`config.mk`:
```
export PLATFORM = asap7
export DESIGN_NAME = pll_pfd_lock
export DESIGN_NICKNAME = d
export VERILOG_FILES = /design/src/rtl/pll_pfd_lock.sv
export SDC_FILE = /design/constraint.sdc
export NUM_CORES = 1
export LEC_CHECK = 0
export BUFFER_PORTS_ARGS = -buffer_cell BUFx2_ASAP7_75t_R
export CORE_UTILIZATION = 25
export CORNER = BC
export DETAILED_ROUTE_END_ITERATION = 7
export SLEW_MARGIN = 10
export SYNTH_ARGS = -nofsm -noshare
export SYNTH_HDL_FRONTEND = slang
export SYNTH_SLANG_ARGS = --single-unit
```
`constraint.sdc`:
```
# times in ps, capacitances in fF
create_clock -name clk -period 200 [get_ports clk]
set_input_delay 20 -clock clk [delete_from_list [all_inputs] [get_ports clk]]
set_output_delay 20 -clock clk [all_outputs]
set_load 3 [all_outputs]
```
`src/rtl/pll_pfd_lock.sv`:
```
// Oversampled phase-frequency detector: UP/DN levels, signed phase error, cycle-slip strobe, lock monitor.
// Optional PLL_PFD_LOCK_HYST_EN: unlock needs two consecutive out-of-tolerance measurements.
module pll_pfd_lock #(
   parameter int ERR_W    = 8,
   parameter int LOCK_TOL = 2,
   parameter int LOCK_CNT = 8
) (
   input  logic                    clk,
   input  logic                    rst_n,
   input  logic                    ref_in,
   input  logic                    fb_in,
   output logic                    up,
   output logic                    dn,
   output logic signed [ERR_W-1:0] phase_err,
   output logic                    err_valid,
   output logic                    slip,
   output logic                    locked
);
   localparam int CW = ERR_W - 1;
   localparam logic [CW-1:0]    CNT_MAX  = '1;
   localparam logic [7:0]       LOCK_MAX = 8'(LOCK_CNT);
   localparam logic [ERR_W-1:0] TOL      = ERR_W'(LOCK_TOL);

   typedef enum logic [1:0] {IDLE, LEAD_REF, LEAD_FB} state_t;
   state_t state, state_nxt;

   logic [2:0]              ref_sync, fb_sync;
   logic                    ref_rise, fb_rise;
   logic [CW-1:0]           cnt, cnt_nxt, cnt_inc;
   logic signed [ERR_W-1:0] cnt_pos, err_nxt;
   logic                    ev_nxt, slip_nxt;
   logic [ERR_W-1:0]        err_mag;
   logic                    in_tol;
   logic [7:0]              lock_cnt, lock_inc;
`ifdef PLL_PFD_LOCK_HYST_EN
   logic                    miss;
`endif

   always_ff @(posedge clk or negedge rst_n) begin
      if (!rst_n) begin
         ref_sync <= '0;
         fb_sync  <= '0;
      end else begin
         ref_sync <= {ref_sync[1:0], ref_in};
         fb_sync  <= {fb_sync[1:0], fb_in};
      end
   end

   assign ref_rise = ref_sync[1] & ~ref_sync[2];
   assign fb_rise  = fb_sync[1] & ~fb_sync[2];
   assign cnt_inc  = (cnt == CNT_MAX) ? cnt : cnt + 1'b1;
   assign cnt_pos  = $signed({1'b0, cnt});

   always_comb begin
      state_nxt = state;
      cnt_nxt   = cnt;
      err_nxt   = phase_err;
      ev_nxt    = 1'b0;
      slip_nxt  = 1'b0;
      case (state)
         IDLE: begin
            if (ref_rise && fb_rise) begin
               ev_nxt  = 1'b1;
               err_nxt = '0;
            end else if (ref_rise) begin
               state_nxt = LEAD_REF;
               cnt_nxt   = CW'(1);
            end else if (fb_rise) begin
               state_nxt = LEAD_FB;
               cnt_nxt   = CW'(1);
            end
         end
         LEAD_REF: begin
            // A coincident ref rise reopens the next measurement without visiting IDLE
            if (fb_rise) begin
               ev_nxt  = 1'b1;
               err_nxt = cnt_pos;
               if (ref_rise) cnt_nxt = CW'(1);
               else          state_nxt = IDLE;
            end else if (ref_rise) begin
               slip_nxt = 1'b1;
               cnt_nxt  = CW'(1);
            end else begin
               cnt_nxt = cnt_inc;
            end
         end
         LEAD_FB: begin
            if (ref_rise) begin
               ev_nxt  = 1'b1;
               err_nxt = -cnt_pos;
               if (fb_rise) cnt_nxt = CW'(1);
               else         state_nxt = IDLE;
            end else if (fb_rise) begin
               slip_nxt = 1'b1;
               cnt_nxt  = CW'(1);
            end else begin
               cnt_nxt = cnt_inc;
            end
         end
         default: state_nxt = IDLE;
      endcase
   end

   always_ff @(posedge clk or negedge rst_n) begin
      if (!rst_n) begin
         state     <= IDLE;
         cnt       <= '0;
         up        <= 1'b0;
         dn        <= 1'b0;
         phase_err <= '0;
         err_valid <= 1'b0;
         slip      <= 1'b0;
      end else begin
         state     <= state_nxt;
         cnt       <= cnt_nxt;
         up        <= (state == LEAD_REF);
         dn        <= (state == LEAD_FB);
         phase_err <= err_nxt;
         err_valid <= ev_nxt;
         slip      <= slip_nxt;
      end
   end

   assign err_mag  = phase_err[ERR_W-1] ? $unsigned(-phase_err) : $unsigned(phase_err);
   assign in_tol   = (err_mag <= TOL);
   assign lock_inc = (lock_cnt == LOCK_MAX) ? lock_cnt : lock_cnt + 1'b1;

   // Lock monitor judges the registered error the cycle after its strobe; a slip wins outright
   always_ff @(posedge clk or negedge rst_n) begin
      if (!rst_n) begin
         lock_cnt <= '0;
         locked   <= 1'b0;
`ifdef PLL_PFD_LOCK_HYST_EN
         miss     <= 1'b0;
`endif
      end else if (slip_nxt) begin
         lock_cnt <= '0;
         locked   <= 1'b0;
`ifdef PLL_PFD_LOCK_HYST_EN
         miss     <= 1'b0;
`endif
      end else if (err_valid) begin
         if (in_tol) begin
            lock_cnt <= lock_inc;
            if (lock_inc == LOCK_MAX) locked <= 1'b1;
`ifdef PLL_PFD_LOCK_HYST_EN
            miss     <= 1'b0;
`endif
         end else begin
            lock_cnt <= '0;
`ifdef PLL_PFD_LOCK_HYST_EN
            if (locked && !miss) begin
               miss <= 1'b1;
            end else begin
               miss   <= 1'b0;
               locked <= 1'b0;
            end
`else
            locked   <= 1'b0;
`endif
         end
      end
   end
endmodule

```
`asap7_excerpts/config.mk`:
```
# Some lines of asap7/config.mk
# A value set with ?= is a default, which the design's own settings replace.
export DONT_USE_CELLS          = *x1p*_ASAP7* *xp*_ASAP7*
export DONT_USE_CELLS          += SDF* ICG*
export MIN_ROUTING_LAYER       ?= M2
export MIN_CLK_ROUTING_LAYER   ?= M4
export MAX_ROUTING_LAYER       ?= M7
```
`asap7_excerpts/tech.lef`:
```
# Some lines of asap7/lef/asap7_tech_1x_201209.lef
LAYER M2
  TYPE ROUTING ;
  DIRECTION HORIZONTAL ;
  WIDTH 0.018 ;
  PITCH 0.045 0.036 ;
END M2
LAYER M3
  TYPE ROUTING ;
  DIRECTION VERTICAL ;
  PITCH 0.036 ;
  WIDTH 0.018 ;
END M3
LAYER M4
  TYPE ROUTING ;
  DIRECTION HORIZONTAL ;
  PITCH 0.048 ;
  WIDTH 0.024 ;
END M4
LAYER M5
  TYPE ROUTING ;
  DIRECTION VERTICAL ;
  PITCH 0.048 ;
  WIDTH 0.024 ;
END M5
LAYER M6
  TYPE ROUTING ;
  DIRECTION HORIZONTAL ;
  PITCH 0.064 ;
  WIDTH 0.032 ;
END M6
LAYER M7
  TYPE ROUTING ;
  DIRECTION VERTICAL ;
  PITCH 0.064 ;
  WIDTH 0.032 ;
  TYPE ROUTING ;
  DIRECTION VERTICAL ;
END M7
# Some lines of asap7/lef/asap7sc7p5t_28_R_1x_220121a.lef
SITE asap7sc7p5t
  CLASS CORE ;
  SIZE 0.054 BY 0.270 ;
END asap7sc7p5t
```
`asap7_excerpts/setRC.tcl`:
```
# Some lines of asap7/setRC.tcl
# kohm/um and fF/um, for estimates until the routed wires are extracted.
set_layer_rc -layer M2 -resistance 4.62311E-02 -capacitance 1.84542E-01
set_layer_rc -layer M3 -resistance 3.63251E-02 -capacitance 1.53955E-01
set_layer_rc -layer M4 -resistance 2.03083E-02 -capacitance 1.89434E-01
set_layer_rc -layer M5 -resistance 1.93005E-02 -capacitance 1.71593E-01
set_layer_rc -layer M6 -resistance 1.18619E-02 -capacitance 1.76146E-01
set_layer_rc -layer M7 -resistance 1.25311E-02 -capacitance 1.47030E-01
set_wire_rc -signal -resistance 3.23151E-02 -capacitance 1.73323E-01
set_wire_rc -clock -resistance 5.13971E-02 -capacitance 1.44549E-01
```
`asap7_excerpts/cells.lib`:
```
/* Parts of the Liberty data used for synthesis and timing (excerpt, values as in the source). It
   holds, for a selection of cell families, the type with the most total area after synthesis of run
   1. Some cells of the worst setup path after layout of run 1 are included. Delay tables are given
   for some arcs of that path, cut to the rows and columns near its slews and loads. Where several
   tables fit an arc's edges, the slowest sets its delay; tables that set no delay on this path are
   left out. Further tables are examples, with their first few index points only. All files have the
   units and conditions of the first. Other cells, attributes and tables are omitted. */
/* asap7/lib/NLDM/asap7sc7p5t_AO_RVT_FF_nldm_211120.lib.gz */
library (asap7sc7p5t_AO_RVT_FF_nldm_211120) {
  delay_model : table_lookup;
  capacitive_load_unit (1,ff);
  leakage_power_unit : "1pW";
  time_unit : "1ps";
  voltage_unit : "1V";
  nom_temperature : 0;
  nom_voltage : 0.77;
  operating_conditions (PVT_0P77V_0C) {
    process : 1;
    temperature : 0;
    voltage : 0.77;
  }
  lu_table_template (delay_template_7x7_x1) {
    variable_1 : input_net_transition;
    variable_2 : total_output_net_capacitance;
  }
  cell (AOI221x1_ASAP7_75t_R) {
    area : 0.20412;
    pin (Y) {
      direction : output;
      function : "(!A1 * !B1 * !C) + (!A1 * !B2 * !C) + (!A2 * !B1 * !C) + (!A2 * !B2 * !C)";
      timing () {
        related_pin : "B1";
        timing_sense : negative_unate;
        timing_type : combinational;
        when : "(A1 * !A2 * B2 * !C)";
        cell_rise (delay_template_7x7_x1) {
          index_1 ("5, 10, 20");
          index_2 ("1.44, 2.88, 5.76");
          values ( \
            "12.3311, 17.825, 28.721", \
            "13.521, 19.0376, 29.9566", \
            "15.7344, 21.3825, 32.3449" \
          );
        }
      }
    }
    pin (A1) {
      direction : input;
      capacitance : 0.975663;
    }
    pin (A2) {
      direction : input;
      capacitance : 0.929709;
    }
    pin (B1) {
      direction : input;
      capacitance : 0.978058;
    }
    pin (B2) {
      direction : input;
      capacitance : 0.937198;
    }
    pin (C) {
      direction : input;
      capacitance : 0.953341;
    }
  }
}
/* asap7/lib/NLDM/asap7sc7p5t_INVBUF_RVT_FF_nldm_220122.lib.gz */
library (asap7sc7p5t_INVBUF_RVT_FF_nldm_211120) {
  lu_table_template (delay_template_7x7_x1) {
    variable_1 : input_net_transition;
    variable_2 : total_output_net_capacitance;
  }
  cell (BUFx3_ASAP7_75t_R) {
    area : 0.08748;
    pin (Y) {
      direction : output;
      function : "A";
      timing () {
        related_pin : "A";
        timing_sense : positive_unate;
        timing_type : combinational;
        cell_fall (delay_template_7x7_x1) {
          index_1 ("10, 20, 40");
          index_2 ("2.88, 5.76");
          values ( \
            "15.4008, 18.1104", \
            "18.4813, 21.196", \
            "23.1935, 26.0286" \
          );
        }
      }
    }
    pin (A) {
      direction : input;
      capacitance : 0.693513;
    }
  }
}
/* asap7/lib/NLDM/asap7sc7p5t_OA_RVT_FF_nldm_211120.lib.gz */
library (asap7sc7p5t_OA_RVT_FF_nldm_211120) {
  power_lut_template (power_template_7x7_x1) {
    variable_1 : input_transition_time;
    variable_2 : total_output_net_capacitance;
  }
  cell (OA211x2_ASAP7_75t_R) {
    area : 0.11664;
    leakage_power () {
      value : 109.87;
    }
    pin (Y) {
      direction : output;
      function : "(A1 * B * C) + (A2 * B * C)";
      internal_power () {
        related_pin : "C";
        when : "(!A1 * A2 * B)";
        rise_power (power_template_7x7_x1) {
          index_1 ("5, 10");
          index_2 ("1.44, 2.88, 5.76");
          values ( \
            "0.241871, 0.248194, 0.257926", \
            "0.239628, 0.245737, 0.255553" \
          );
        }
      }
    }
    pin (A1) {
      direction : input;
      capacitance : 0.541166;
    }
    pin (A2) {
      direction : input;
      capacitance : 0.570419;
    }
    pin (B) {
      direction : input;
      capacitance : 0.437017;
    }
    pin (C) {
      direction : input;
      capacitance : 0.447261;
    }
  }
}
/* asap7/lib/NLDM/asap7sc7p5t_SIMPLE_RVT_FF_nldm_211120.lib.gz */
library (asap7sc7p5t_SIMPLE_RVT_FF_nldm_250407) {
  lu_table_template (delay_template_7x7) {
    variable_1 : input_net_transition;
    variable_2 : total_output_net_capacitance;
  }
  cell (AND3x1_ASAP7_75t_R) {
    area : 0.08748;
    cell_leakage_power : 64.4823;
    leakage_power () {
      value : 64.4823;
    }
    pin (Y) {
      direction : output;
      function : "(A * B * C)";
    }
    pin (A) {
      direction : input;
      capacitance : 0.653322;
    }
    pin (B) {
      direction : input;
      capacitance : 0.612447;
    }
    pin (C) {
      direction : input;
      capacitance : 0.645417;
    }
  }
  cell (OR4x1_ASAP7_75t_R) {
    area : 0.10206;
    pin (Y) {
      direction : output;
      function : "(A) + (B) + (C) + (D)";
      timing () {
        related_pin : "D";
        timing_sense : positive_unate;
        timing_type : combinational;
        cell_rise (delay_template_7x7) {
          index_1 ("20, 40, 80");
          index_2 ("0.72, 1.44");
          values ( \
            "15.2743, 17.4383", \
            "18.5826, 20.7559", \
            "22.7014, 24.9318" \
          );
        }
      }
    }
    pin (A) {
      direction : input;
      capacitance : 0.65693;
    }
    pin (B) {
      direction : input;
      capacitance : 0.613645;
    }
    pin (C) {
      direction : input;
      capacitance : 0.612334;
    }
    pin (D) {
      direction : input;
      capacitance : 0.630443;
    }
  }
}
/* asap7/lib/NLDM/asap7sc7p5t_SEQ_RVT_FF_nldm_220123.lib */
library (asap7sc7p5t_SEQ_RVT_FF_nldm_220123) {
  lu_table_template (delay_template_7x7) {
    variable_1 : input_net_transition;
    variable_2 : total_output_net_capacitance;
  }
  power_lut_template (passive_power_template_7x1) {
    variable_1 : input_transition_time;
  }
  cell (DFFASRHQNx1_ASAP7_75t_R) {
    area : 0.37908;
    leakage_power () {
      value : 190.671;
    }
    pin (QN) {
      direction : output;
      function : "IQN";
      timing () {
        related_pin : "CLK";
        timing_sense : non_unate;
        timing_type : rising_edge;
        cell_rise (delay_template_7x7) {
          index_1 ("10, 20, 40");
          index_2 ("2.88, 5.76, 11.52");
          values ( \
            "47.8334, 57.5094, 74.0094", \
            "50.5411, 60.2201, 76.7139", \
            "54.4694, 64.1477, 80.6348" \
          );
        }
      }
    }
    pin (CLK) {
      direction : input;
      capacitance : 0.503152;
      internal_power () {
        when : "(!D * !RESETN * !SETN * !QN)";
        rise_power (passive_power_template_7x1) {
          index_1 ("5, 10");
          values ( \
            "0.3345, 0.32966" \
          );
        }
      }
    }
    pin (D) {
      direction : input;
      capacitance : 0.623429;
    }
    pin (RESETN) {
      direction : input;
      capacitance : 0.802909;
    }
    pin (SETN) {
      direction : input;
      capacitance : 1.16446;
    }
    ff (IQN,IQNN) {
      clear : "!SETN";
      clocked_on : "CLK";
      next_state : "!D";
      preset : "!RESETN";
    }
  }
}
```
## After elaboration in Yosys (flattened, before gate mapping)

Cells that the tools add are included.

- Register bits: 36
- Bits of input ports: 4
- Output and inout port bits: 13
- Word-level logic and storage cells: 80

- Add/sub/neg operators: 4
- Order comparisons: 1
- Equality and inequality tests: 14
- Mux-type cells: 38
- Bitwise gates (word level): 4
- Reduce and logical (&&, ||, !) cells: 8

Operators with widths:

| cell | count |
|---|---|
| 8-bit 2-to-1 mux | 8 |
| 7-bit 2-to-1 mux | 9 |
| 8-bit case mux with 3 select lines | 1 |
| 7-bit case mux with 3 select lines | 1 |
| 8-bit by 4-bit == test with 1-bit output, second input constant | 2 |
| 2-bit 2-to-1 mux | 7 |
| 2-bit inequality test, second input constant | 6 |
| 1-bit 2-to-1 mux | 9 |
| 8-bit by 1-bit adder with 8-bit output, second input constant | 1 |
| 8-bit by 2-bit less-or-equal comparator with 1-bit output, second input constant | 1 |
| 7-bit negation with 8-bit output | 1 |
| 8-bit negation | 1 |
| 7-bit by 1-bit adder with 7-bit output, second input constant | 1 |
| 7-bit == test, second input constant | 1 |
| 3-bit inequality test, second input constant | 2 |
| 2-bit case mux with 3 select lines | 1 |
| 6-bit AND reduction | 1 |
| 4-bit AND reduction | 1 |
| 3-bit by 2-bit inequality test with 1-bit output, second input constant | 1 |
| 1-bit case mux with 3 select lines | 1 |
| 3-bit AND reduction | 1 |
| 3-bit nonzero test | 1 |
| 1-bit AND | 2 |
| 2-bit by 1-bit == test with 1-bit output, second input constant | 1 |
| other kinds (7) | 8 |

## Logic depth before layout (Yosys ltp)

Gate-level depths: netlist of run 1.

- Depth in word-level cells: 7
- Depth in mapped cells: 8
- Depth with buffers taken out: 6

## Least setup slack after synthesis of run 1

No wires, ideal clock.

- Kind: register to register
- Start point: register fb_sync[2]
- End point: register locked
- Setup time: 14.7 ps
- Data arrival time: 176.1 ps
- Required time: 185.3 ps
- Slack: 9.3 ps
- Stages on the path, launching flop included: 8
- Buffers on the path: 2
- Clock period less this slack: 190.7 ps
- Path through: DFFASRHQNx1 > INVx1 > OA211x2 > BUFx6f > AO221x1 > BUFx6f > AND5x1 > OA21x2

- Cells in the longest elaborated chain, start to end: 7
- Elaborated cells on any way between the ends: 10
- Those cells by class: eq/ne (1); mux (5); bitwise (2); reduce/logical (2)

RTL lines:

| what | line | RTL |
|---|---|---|
| start: declaration | 27 | `logic [2:0] ref_sync, fb_sync;` |
| start signal: assignment | 45 | `fb_sync <= {fb_sync[1:0], fb_in};` |
| 1-bit NOT (*) | 50 | `assign fb_rise = fb_sync[1] & ~fb_sync[2];` |
| 1-bit AND (*) | 50 |  |
| 1-bit 2-to-1 mux | 93 | `end else if (fb_rise) begin` |
| 1-bit 2-to-1 mux | 88 | `if (ref_rise) begin` |
| 1-bit case mux with 2 select lines (*) | 60 | `case (state)` |
| 3-bit by 2-bit inequality test with 1-bit output (no source line) / 2-bit nonzero test (equally long branches) | -- |  |
| 2-bit AND reduction (no source line) | -- |  |
| end signal: assignment | 132 | `locked <= 1'b0;` |
| end signal: assignment | 138 | `locked <= 1'b0;` |
| end signal: assignment | 145 | `if (lock_inc == LOCK_MAX) locked <= 1'b1;` |
| end: declaration | 17 | `output logic locked` |

Every way passes the cells marked *; elsewhere a longest branch is shown, timed or not.
A chain may end at the register's enable or synchronous reset.

## Worst setup path after layout of run 1

- Start point: register fb_sync[1]
- End point: register lock_cnt[7]

- Cells in the longest elaborated chain, start to end: 5
- Elaborated cells on any way between the ends: 7
- Those cells by class: mux (5); bitwise (1); reduce/logical (1)

RTL lines:

| what | line | RTL |
|---|---|---|
| 1-bit AND (*) | 50 |  |
| 1-bit 2-to-1 mux | 93 |  |
| 1-bit 2-to-1 mux | 88 |  |
| 1-bit case mux with 2 select lines (*) | 60 |  |
| 8-bit 2-to-1 mux / 2-bit nonzero test (equally long branches) | -- |  |
| end signal: assignment | 144 | `lock_cnt <= lock_inc;` |
| end: declaration | 34 | `logic [7:0] lock_cnt, lock_inc;` |

Marked as above.

## The excerpt's cells in the synthesized netlist of run 1

Cells by type:

| cell | count | area of all instances (um^2) |
|---|---|---|
| DFFASRHQNx1 | 36 | 13.647 |
| OA211x2 | 12 | 1.400 |
| AND3x1 | 15 | 1.312 |
| OR4x1 | 11 | 1.123 |
| AOI221x1 | 1 | 0.204 |
| BUFx3 | 2 | 0.175 |
| other types (30) | 150 | 14.288 |
| total | 227 | 32.149 |

## Worst setup path after layout of run 1, arc by arc

With extracted wires. A load is pins plus wire; the timer also models wire resistance, so a delay can differ from the table's value at that load.

- Kind: register to register
- Clock arrival at the launching flip-flop: 41.3 ps

Arcs:

| cell | pins | edges | input wire delay (ps) | slew at the input (ps) | fanout | load (fF) | cell delay (ps) | output arrival (ps) |
|---|---|---|---|---|---|---|---|---|
| DFFASRHQNx1 | CLK -> QN | rise -> rise | 0.0 | 17.1 | 4 | 4.67 | 55.6 | 96.9 |
| INVx4 | A -> Y | rise -> fall | 0.3 | 39.2 | 5 | 3.13 | 9.1 | 106.2 |
| OA211x2 | C -> Y | fall -> fall | 0.3 | 12.0 | 3 | 2.74 | 31.8 | 138.3 |
| BUFx3 | A -> Y | fall -> fall | 0.4 | 14.7 | 4 | 3.96 | 17.8 | 156.4 |
| AOI221x1 | B1 -> Y | fall -> rise | 0.2 | 10.3 | 6 | 5.25 | 27.8 | 184.5 |
| OR4x1 | D -> Y | rise -> rise | 0.6 | 53.5 | 1 | 0.68 | 19.8 | 204.9 |
| AND3x1 | B -> Y | rise -> rise | 0.1 | 7.8 | 1 | 0.78 | 17.5 | 222.5 |

- Data arrival time: 222.6 ps
- Required time: 228.9 ps
- Slack: 6.3 ps

==> flow_summary.ini, run 1 <==
[sta]
fmax_mhz = 5160
slew_viol_final = 0
skew_ps = 2.83
setup_tns_ps = 0
rsz0062_at_grt = no
slew_headroom_pct = 59.6
fin_crit_ps = 194
setup_viol_count_final = 0
hold_viol_final = 0
worstMarginPinSlew_ps = 129
period_share_pct = 96.9

[min_path]
hp-class = input port to asynchronous set/reset pin

[synth]
synth_compound_area_share_pct = 24.1
ys_warn_count = 1
synthAdderAreaFrac_pct = 0.408
yosys.area_share.simple_pct = 18.9
synth-seq-cells = 36
synth_comb_area_leader = compound AO/OA/AOI/OAI gates
syn_area_per_cell_sq_um = 0.142
yosys.cell_types.count = 36
postSynthCellCount = 227
async_flop_share_pct = 100
ys_seq_area_share_pct = 42.4
synthesis.area_sq_um = 32.1
synth_xor_area_share_pct = 3.49
ys.flop_type = DFFASRHQNx1

[clock_tree]
cts_sinks = 36
cts.clk_slew.worst_paths_ps = 17
clk_path_buf_depth = 2
postCtsResizedCells = 0
cts_max_level = 2
cts-buffers-inserted = 5
cts_tree = built
cts-root-buf = BUFx4
clk_latency_ps = 42

[setup_path]
cp-end-kind = register
r2r_start = fb_sync[1]$_DFF_PN0_
startpoint = fb_sync[1]$_DFF_PN0_
cp_max_fo = 6
critical_path.max_stage_delay_ps = 56
required_ps = 229
cp_slowest_cell = DFFASRHQNx1
cp_cell_sequence = INVx4, OA211x2, BUFx3, AOI221x1, OR4x1, AND3x1
arrival_ps = 223
critPathLaunchType = register
critPathKind = register to register
r2r_slack_ps = 6

[global_route]
overflow = 0
grt_pass1_wl_um = 990
grt_pass1_vias = 2156
grt_use_total_pct = 4.26
grt_max_degree = 37

[routing]
wirelength_um = 598
vias_per_cell = 6.19
wire_per_inst_um = 1.56
first_iter_violations = 50
route.detailed.drc = 0
vias = 2377
dr.pass1.iters = 4
drtAntennaViolNets = 0

[power]
vdd_drop_max_mv = 11.2
powerDensity_nw_per_um2 = 26500
power_leakage_uw = 0.0199

[place]
post-place-cells = 367
place_hpwl_um = 457
io_buffers = 16
gp_congestion = 0.511

[floorplan]
dieHeight_um = 13.3
die-area_sq_um = 178
num_io_pins = 17
rows = 41
start_util_pct = 25.7
core_area_sq_um = 125
die_x_um = 13.3

[finish]
instances_no_fill = 384
fin_nets = 305
area_delta_synth_final_pct = 22.2
drive_above_1_share_pct = 34.8
n_fill_cell = 594
n_antenna_cell = 0

[status]
status = finished clean

[run]
maxCapViolCount = 0
==> worst max-delay path, delay by kind of cell (launching register included) <==
kind	cells	cell delay, ps
compound gates	2	60
buf+inv	2	27
simple gates	2	37
flops	1	56
==> stage by stage <==
stage          utilization (%)  worst slack (ps)  power (uW)  hold WS (ps)  cell area [sq um]
2_1_floorplan                -              9.27         736          3.10               33.7
3_3_place_gp              30.1              4.95         839          21.1               37.6
3_5_place_dp              30.1              1.85         840          21.1               37.6
4_1_cts                   31.3              2.20        1040          9.85               39.1
5_1_grt                   31.4              1.32        1080          10.3               39.3
6_report                  31.4              6.29        1040          5.35               39.3
==> cell families (layout without fill, tap and decap cells) <==
logic type                 count (synthesis)  count (layout)
xor gates and xnor gates                   7               7
other                                      1              36
adders and majority gates                  1               1
AOI/OAI and AO/OA                         67              67
DFF                                       36              36
and+or+nand+nor                           64              64
buffers and inverters                     51              91
==> layout make-up <==
| class | count | area [sq um] | share of cell area, % |
|---|---|---|---|
| Sequential cell | 36 | 13.6 | 34.7 |
| Timing Repair Buffer | 47 | 3.89 | 9.91 |
| Multi-Input combinational cell | 139 | 15.1 | 38.4 |
| Clock buffer | 7 | 0.816 | 2.08 |
| Clock inverter | 1 | 0.0729 | 0.186 |
| Tie cell | 36 | 1.57 | 4.01 |
| Tap cell | 82 | 2.39 | 6.09 |
| Inverter | 36 | 1.81 | 4.60 |
==> power breakdown <==
group          total (uW)  internal, uW  switching [uW]
combinational         506           245             261
sequential            338           285            53.0
clock                 196           102            93.3
==> Yosys cell counts (2+ instances only) <==
cell,number,share of area [%]
BUFx6f,5,2.3
OAI22x1,4,1.8
INVx1,30,4.1
DFFASRHQNx1,36,42
INVx4,5,1.4
OA211x2,12,4.4
AND4x1,6,1.9
BUFx2,6,1.4
BUFx4f,2,0.73
NOR2x1,4,1.1
AND3x1,15,4.1
OR3x1,9,2.4
XNOR2x2,6,3.0
OR2x2,5,1.4
OR4x1,11,3.5
NAND2x1,6,1.6
OA21x2,12,3.8
AOI21x1,8,2.9
AND2x2,3,0.82
BUFx3,2,0.54
AND5x1,2,0.73
AO21x1,13,3.5
AO221x1,5,2.3
OAI21x1,8,2.9
==> state kept, by name, indices dropped and copies added, names as in the netlist <==
| signal | count |
|---|---|
| ref_sync | 3 |
| lock_cnt | 8 |
| locked | 1 |
| state | 2 |
| dn | 1 |
| fb_sync | 3 |
| phase_err | 8 |
| cnt | 7 |
| slip | 1 |
| up | 1 |
| err_valid | 1 |
==> cell usage in the layout, fill, tap and decap left out, types with 2 or more instances in the layout <==
cell type    Yosys  final
AND4x1           6      6
NOR2x1           4      4
OAI22x1          4      4
BUFx2            6     24
AOI21x1          8      8
BUFx4            0      5
OR4x1           11     11
AND5x1           2      2
NAND2x1          6      6
OA211x2         12     12
TIEHIx1          1     36
INVx1           30     30
BUFx3            2     22
OA21x2          12     12
OR2x2            5      5
OR3x1            9      9
XNOR2x2          6      6
BUFx6f           5      2
DFFASRHQNx1     36     36
AO21x1          13     13
AND3x1          15     15
AO221x1          5      5
OAI21x1          8      8
INVx4            5      5
AND2x2           3      3
==> metal layers <==
| layer | vias to the layer above | wire, um | track usage (%) |
|---|---|---|---|
| M7 | - | 0 | 0 |
| M6 | 0 | 0 | 0 |
| M5 | 0 | 11 | 1.16 |
| M4 | 14 | 41 | 1.43 |
| M3 | 108 | 302 | 8.59 |
| M2 | 1347 | 242 | 9.62 |
| M1 | 908 | - | - |
==> worst paths after layout <==
check	cells after the start	to
setup / recovery	6	lock_cnt[7]$_DFFE_PN0P_
hold / removal	2	ref_sync[0]$_DFF_PN0_
setup reg to reg	6	lock_cnt[7]$_DFFE_PN0P_
hold reg to reg	1	ref_sync[1]$_DFF_PN0_
max in group asynchronous	2	phase_err[1]$_DFFE_PN0P_
min in group clk	4	ref_sync[0]$_DFF_PN0_
==> timing repair <==
item / CTS / global route
setup endpoints to repair: 1 / 4
endpoints found under the hold margin: 4 / 0
setup buffers: 1 / 1
hold buffers: 7 / 0
Note: power is estimated with default switching activity, not from simulation.
==> inputs of run 2 (changes only) <==
- MAX_ROUTING_LAYER: default -> M5
==> run 2 against run 1 <==
  * Combinational power is essentially flat
  * Register-to-register slack is essentially flat
  * Clock skew shrank 0.79 ps
  * Design area is essentially flat
  * Count of clock-buffer cells in the layout is the same
  * Critical path depth is the same
  * Largest power group unchanged
  * Die area is the same
  * Sequential cell count is the same
  * Cell count grew 0.26%
  * Non-clock buffer count grew 1
==> flow_summary.ini, run 2 (same netlist as run 1, synthesis figures left out) <==
[place]
place_hpwl_um = 457
gp_congestion = 0.570
io_buffers = 16

[sta]
period_share_pct = 96.5
slew_headroom_pct = 60.9
setup_tns_ps = 0
setup_viol_count_final = 0
fmax_mhz = 5180
rsz0062_at_grt = no
slew_viol_final = 0
worstMarginPinSlew_ps = 125
skew_ps = 2.04
fin_crit_ps = 193
hold_viol_final = 0

[power]
power_frac_clock_pct = 18.9
switchingPower_uw = 408
comb_power_share_pct = 48.4
swShare_pct = 39.2
power_leakage_uw = 0.0199
p_seq_share_pct = 32.7
p_int_uw = 633
power.total_uw = 1040
vdd_drop_max_mv = 8.87
powerDensity_nw_per_um2 = 26500

[setup_path]
critPathLaunchType = register
r2r_slack_ps = 7
required_ps = 229
ff2ff_path_depth = 6
critPathKind = register to register
cp_max_fo = 6
worstSetupEndpoint = lock_cnt[7]$_DFFE_PN0P_
r2r_start = fb_sync[1]$_DFF_PN0_
arrival_ps = 222
startpoint = fb_sync[1]$_DFF_PN0_
r2r-end = lock_cnt[7]$_DFFE_PN0P_
cp-end-kind = register

[finish]
fin_nets = 306
reg_top3 = lock_cnt (8), phase_err (8), cnt (7)
n_antenna_cell = 0
drive_above_1_share_pct = 35.0
final_cell_mix = 36 x DFFASRHQNx1, 36 x TIEHIx1, 30 x INVx1
area_delta_synth_final_pct = 22.3
n_fill_cell = 571

[global_route]
grt_use_total_pct = 5.53
overflow = 0
grt_pass1_wl_um = 984
grt_pass1_vias = 2080
grt_max_degree = 37

[routing]
wirelength_um = 598
first_iter_violations = 71
drtAntennaViolNets = 0
route.m3.wl_um = 288
route.detailed.drc = 0
vias_per_cell = 6.02
top_layer = M5
wl_m2_um = 269
dr_wl_m4_um = 28
dr.pass1.iters = 4
vias = 2318
wire_per_inst_um = 1.55

[clock_tree]
cts_sinks = 36
cts_tree = built
postCtsResizedCells = 0
clk_path_buf_depth = 2
cts.clk_slew.worst_paths_ps = 17
cts_max_level = 2
cts-buffers-inserted = 5
clk_latency_ps = 41
cts-root-buf = BUFx4

[floorplan]
die-area_sq_um = 178
rows = 41
die_x_um = 13.3
start_util_pct = 25.7
num_io_pins = 17
core_area_sq_um = 125
dieHeight_um = 13.3

[min_path]
hp-class = input port to asynchronous set/reset pin

[run]
maxCapViolCount = 0

[status]
status = finished clean
-- run 2: cell types whose count changed in the layout (fill, tap and decap cells not counted), sizes merged --
cell  delta
BUF      +1
-- run 2: critical path, cell delays in order (launching register included) --
cell         delay (ps)
DFFASRHQNx1          55
INVx4                 9
OA211x2              32
BUFx3                18
AOI221x1             28
OR4x1                20
AND3x1               17
-- run 2: per-stage QoR --
| step | std cells | utilization [%] | setup WS [ps] | cell area [sq um] | hold slack (ps) |
|---|---|---|---|---|---|
| floorplan | 262 | - | 9.27 | 33.7 | 3.10 |
| global placement | 367 | 30.1 | 4.86 | 37.6 | 21.1 |
| detailed placement | 367 | 30.1 | 0.931 | 37.6 | 21.1 |
| CTS | 383 | 31.3 | 2.64 | 39.1 | 9.72 |
| global route | 385 | 31.5 | 2.61 | 39.3 | 9.51 |
| finish | 385 | 31.5 | 7.01 | 39.3 | 7.57 |
-- run 2: how the worst min path moves through the flow --
| stage | slack [ps] | to | depth (start not counted) |
|---|---|---|---|
| floorplan | 3 | cnt[0]$_DFFE_PN0P_ | 0 |
| global placement | 21 | fb_sync[0]$_DFF_PN0_ | 1 |
| detailed placement | 21 | fb_sync[0]$_DFF_PN0_ | 1 |
| CTS | 10 | ref_sync[0]$_DFF_PN0_ | 2 |
| global route | 10 | ref_sync[0]$_DFF_PN0_ | 2 |
| finish | 8 | ref_sync[0]$_DFF_PN0_ | 2 |
-- run 2: layer usage --
metal	GRT usage, %	vias up
M2	10.2	1321
M4	1.25	14
M3	8.11	73
M7	-	-
M1	-	910
M6	-	0
M5	1.28	0
-- run 2: layout make-up --
class,instances,area (sq um),share of cell area (%)
Multi-Input combinational cell,139,15.1,38.4
Tap cell,82,2.39,6.08
Clock inverter,1,0.0729,0.185
Timing Repair Buffer,48,3.92,9.98
Inverter,36,1.81,4.60
Sequential cell,36,13.6,34.7
Tie cell,36,1.57,4.01
Clock buffer,7,0.816,2.08
-- run 2: what timing repair did --
item,in CTS,in global routing
hold endpoints to repair,4,0
hold buffers,7,0
setup buffers,1,2
setup endpoints to repair,1,4
-- run 2: power groups by stage --
stage,registers (uW),logic (uW),clock network (uW)
2_1_floorplan,338,398,0
3_3_place_gp,350,489,0
3_5_place_dp,351,489,0
4_1_cts,342,501,200
5_1_grt,346,528,209
6_report,340,505,197
==> inputs of run 3 (changes only) <==
- CORE_UTILIZATION: 25 -> 55
- PLACE_DENSITY: default -> 0.75
- SETUP_SLACK_MARGIN: default -> 20.0
- clock period: 200 -> 223 ps (I/O delays scaled with it)
==> run 3 against run 2 <==
  * Critical path depth decreased by 1
  * Maximum frequency decreased by 3.3%
  * Cell count decreased by 8.1%
  * Sequential cell count unchanged
  * Count of clock-buffer cells in the layout unchanged
  * Sequential share of layout area increased by 1.1 points
  * Sequential power decreased by 6.8%
  * Combinational power decreased by 17%
  * Design area decreased by 3.1%
  * Total power decreased by 14%
  * Clock power decreased by 21%
  * Die area decreased by 48%
  * The run now ends with negative hold slack unresolved
==> flow_summary.ini, run 3 (same netlist as run 1, synthesis figures left out) <==
[status]
status = finished, violations left
violations = negative hold slack

[finish]
n_antenna_cell = 0
fin_nets = 301
n_fill_cell = 336
instances_no_fill = 354
reg_top3 = lock_cnt (8), phase_err (8), cnt (7)
drive_above_1_share_pct = 34.9
final_cell_mix = 36 x DFFASRHQNx1, 36 x TIEHIx1, 30 x INVx1
post-route-cell-area_sq_um = 38.1
area_delta_synth_final_pct = 18.5

[sta]
fmax_mhz = 5010
rsz0062_at_grt = yes
skew_ps = 3.26
fin_crit_ps = 200
worstMarginPinSlew_ps = 113
setup_tns_ps = 0
slew_viol_final = 0
period_share_pct = 89.5
slew_headroom_pct = 64.5
hold_viol_final = 2
setup_viol_count_final = 0
hold_ws_ps = -0.314

[clock_tree]
cts_max_level = 2
clk_latency_ps = 39
cts_sinks = 36
clk_path_buf_depth = 2
cts.clk_slew.worst_paths_ps = 25
cts_tree = built
cts-buffers-inserted = 5
cts-root-buf = BUFx2

[global_route]
grt_use_total_pct = 10.2
overflow = 0
grt_pass1_wl_um = 932
grt_pass1_vias = 2057
grt_max_degree = 37

[setup_path]
ff2ff_path_depth = 5
startpoint = cnt[2]$_DFFE_PN0P_
required_ps = 251
r2r-end = cnt[0]$_DFFE_PN0P_
r2r_start = cnt[2]$_DFFE_PN0P_
critPathLaunchType = register
cp_max_fo = 6
cp-end-kind = register
critPathKind = register to register
r2r_slack_ps = 23
arrival_ps = 227

[floorplan]
die_x_um = 9.65
num_io_pins = 17
core_area_sq_um = 57.6
dieHeight_um = 9.65
start_util_pct = 55.9
rows = 28
die-area_sq_um = 93.0

[power]
vdd_drop_max_mv = 5.33
power_leakage_uw = 0.0192
powerDensity_nw_per_um2 = 23400

[routing]
first_iter_violations = 38
vias_per_cell = 6.55
wirelength_um = 542
dr.pass1.iters = 3
vias = 2319
drtAntennaViolNets = 0
wire_per_inst_um = 1.53
route.detailed.drc = 0

[place]
post-place-cells = 330
placedInstanceArea_sq_um = 35.9
io_buffers = 16
place_hpwl_um = 403
gp_congestion = 0.591

[min_path]
hp-class = input port to asynchronous set/reset pin

[run]
maxCapViolCount = 0
## run 3: cell count changes in the layout (fill, tap and decap cells not counted)
cell / before / now
AO221x1: 5 / 3
AO221x2: 1 / 3
BUFx12: 1 / 0
BUFx2: 24 / 25
BUFx3: 24 / 23
BUFx4: 5 / 0
BUFx6f: 1 / 0
BUFx8: 0 / 2
NAND2x1: 6 / 5
NAND2x2: 0 / 1
## run 3: critical path: stages, from the launching register on
cell	delay (ps)
DFFASRHQNx1	59
OR4x1	43
OR4x1	31
OA211x2	28
NOR2x1	8
OA211x2	19
## run 3: timing repair
action                                  CTS  global route
setup buffers                             1            11
pin swaps                                 0             2
endpoints found under the setup margin    4             8
endpoints found under the hold margin     2             0
hold buffers                              4             0
resized for setup                         2             1
## run 3: per-stage QoR
step	power (uW)	worst slack (ps)	utilization (%)
2_1_floorplan	660	32.3	-
3_3_place_gp	718	21.8	62.3
3_5_place_dp	719	19.8	62.3
4_1_cts	876	19.7	64.4
5_1_grt	924	18.2	66.2
6_report	892	23.4	66.2
## run 3: final cells by class
class | instances | area, sq um | share of cell area, %
Clock inverter | 1 | 0.0729 | 0.191
Inverter | 36 | 1.81 | 4.75
Sequential cell | 36 | 13.6 | 35.8
Multi-Input combinational cell | 139 | 15.2 | 39.8
Clock buffer | 7 | 0.714 | 1.88
Timing Repair Buffer | 43 | 3.47 | 9.11
Tap cell | 56 | 1.63 | 4.29
Tie cell | 36 | 1.57 | 4.13
## run 3: per-layer routing
| metal | track usage (%) | share of wire (%) | routed length (um) | vias up |
|---|---|---|---|---|
| M5 | 2.03 | 2.2 | 12 | 0 |
| M6 | - | 0 | 0 | 0 |
| M2 | 18.5 | 41 | 221 | 1296 |
| M1 | - | - | - | 900 |
| M3 | 15.4 | 49 | 266 | 111 |
| M4 | 2.27 | 7.7 | 42 | 12 |
| M7 | - | 0 | 0 | - |
## run 3: power breakdown
part,internal [uW],switching [uW],leakage [uW]
logic,206,213,0.0147
clock network,73.0,82.3,0.000571
registers,255,62.1,0.00390
## run 3: worst max-delay path by stage
stage / to / slack (ps) / depth (start not counted)
after floorplan: locked$_DFFE_PN0P_ / 32 / 7
after global placement: cnt[2]$_DFFE_PN0P_ / 22 / 6
after detailed placement: lock_cnt[5]$_DFFE_PN0P_ / 20 / 6
after CTS: lock_cnt[5]$_DFFE_PN0P_ / 20 / 6
after global routing: lock_cnt[5]$_DFFE_PN0P_ / 18 / 6
final: cnt[0]$_DFFE_PN0P_ / 23 / 5
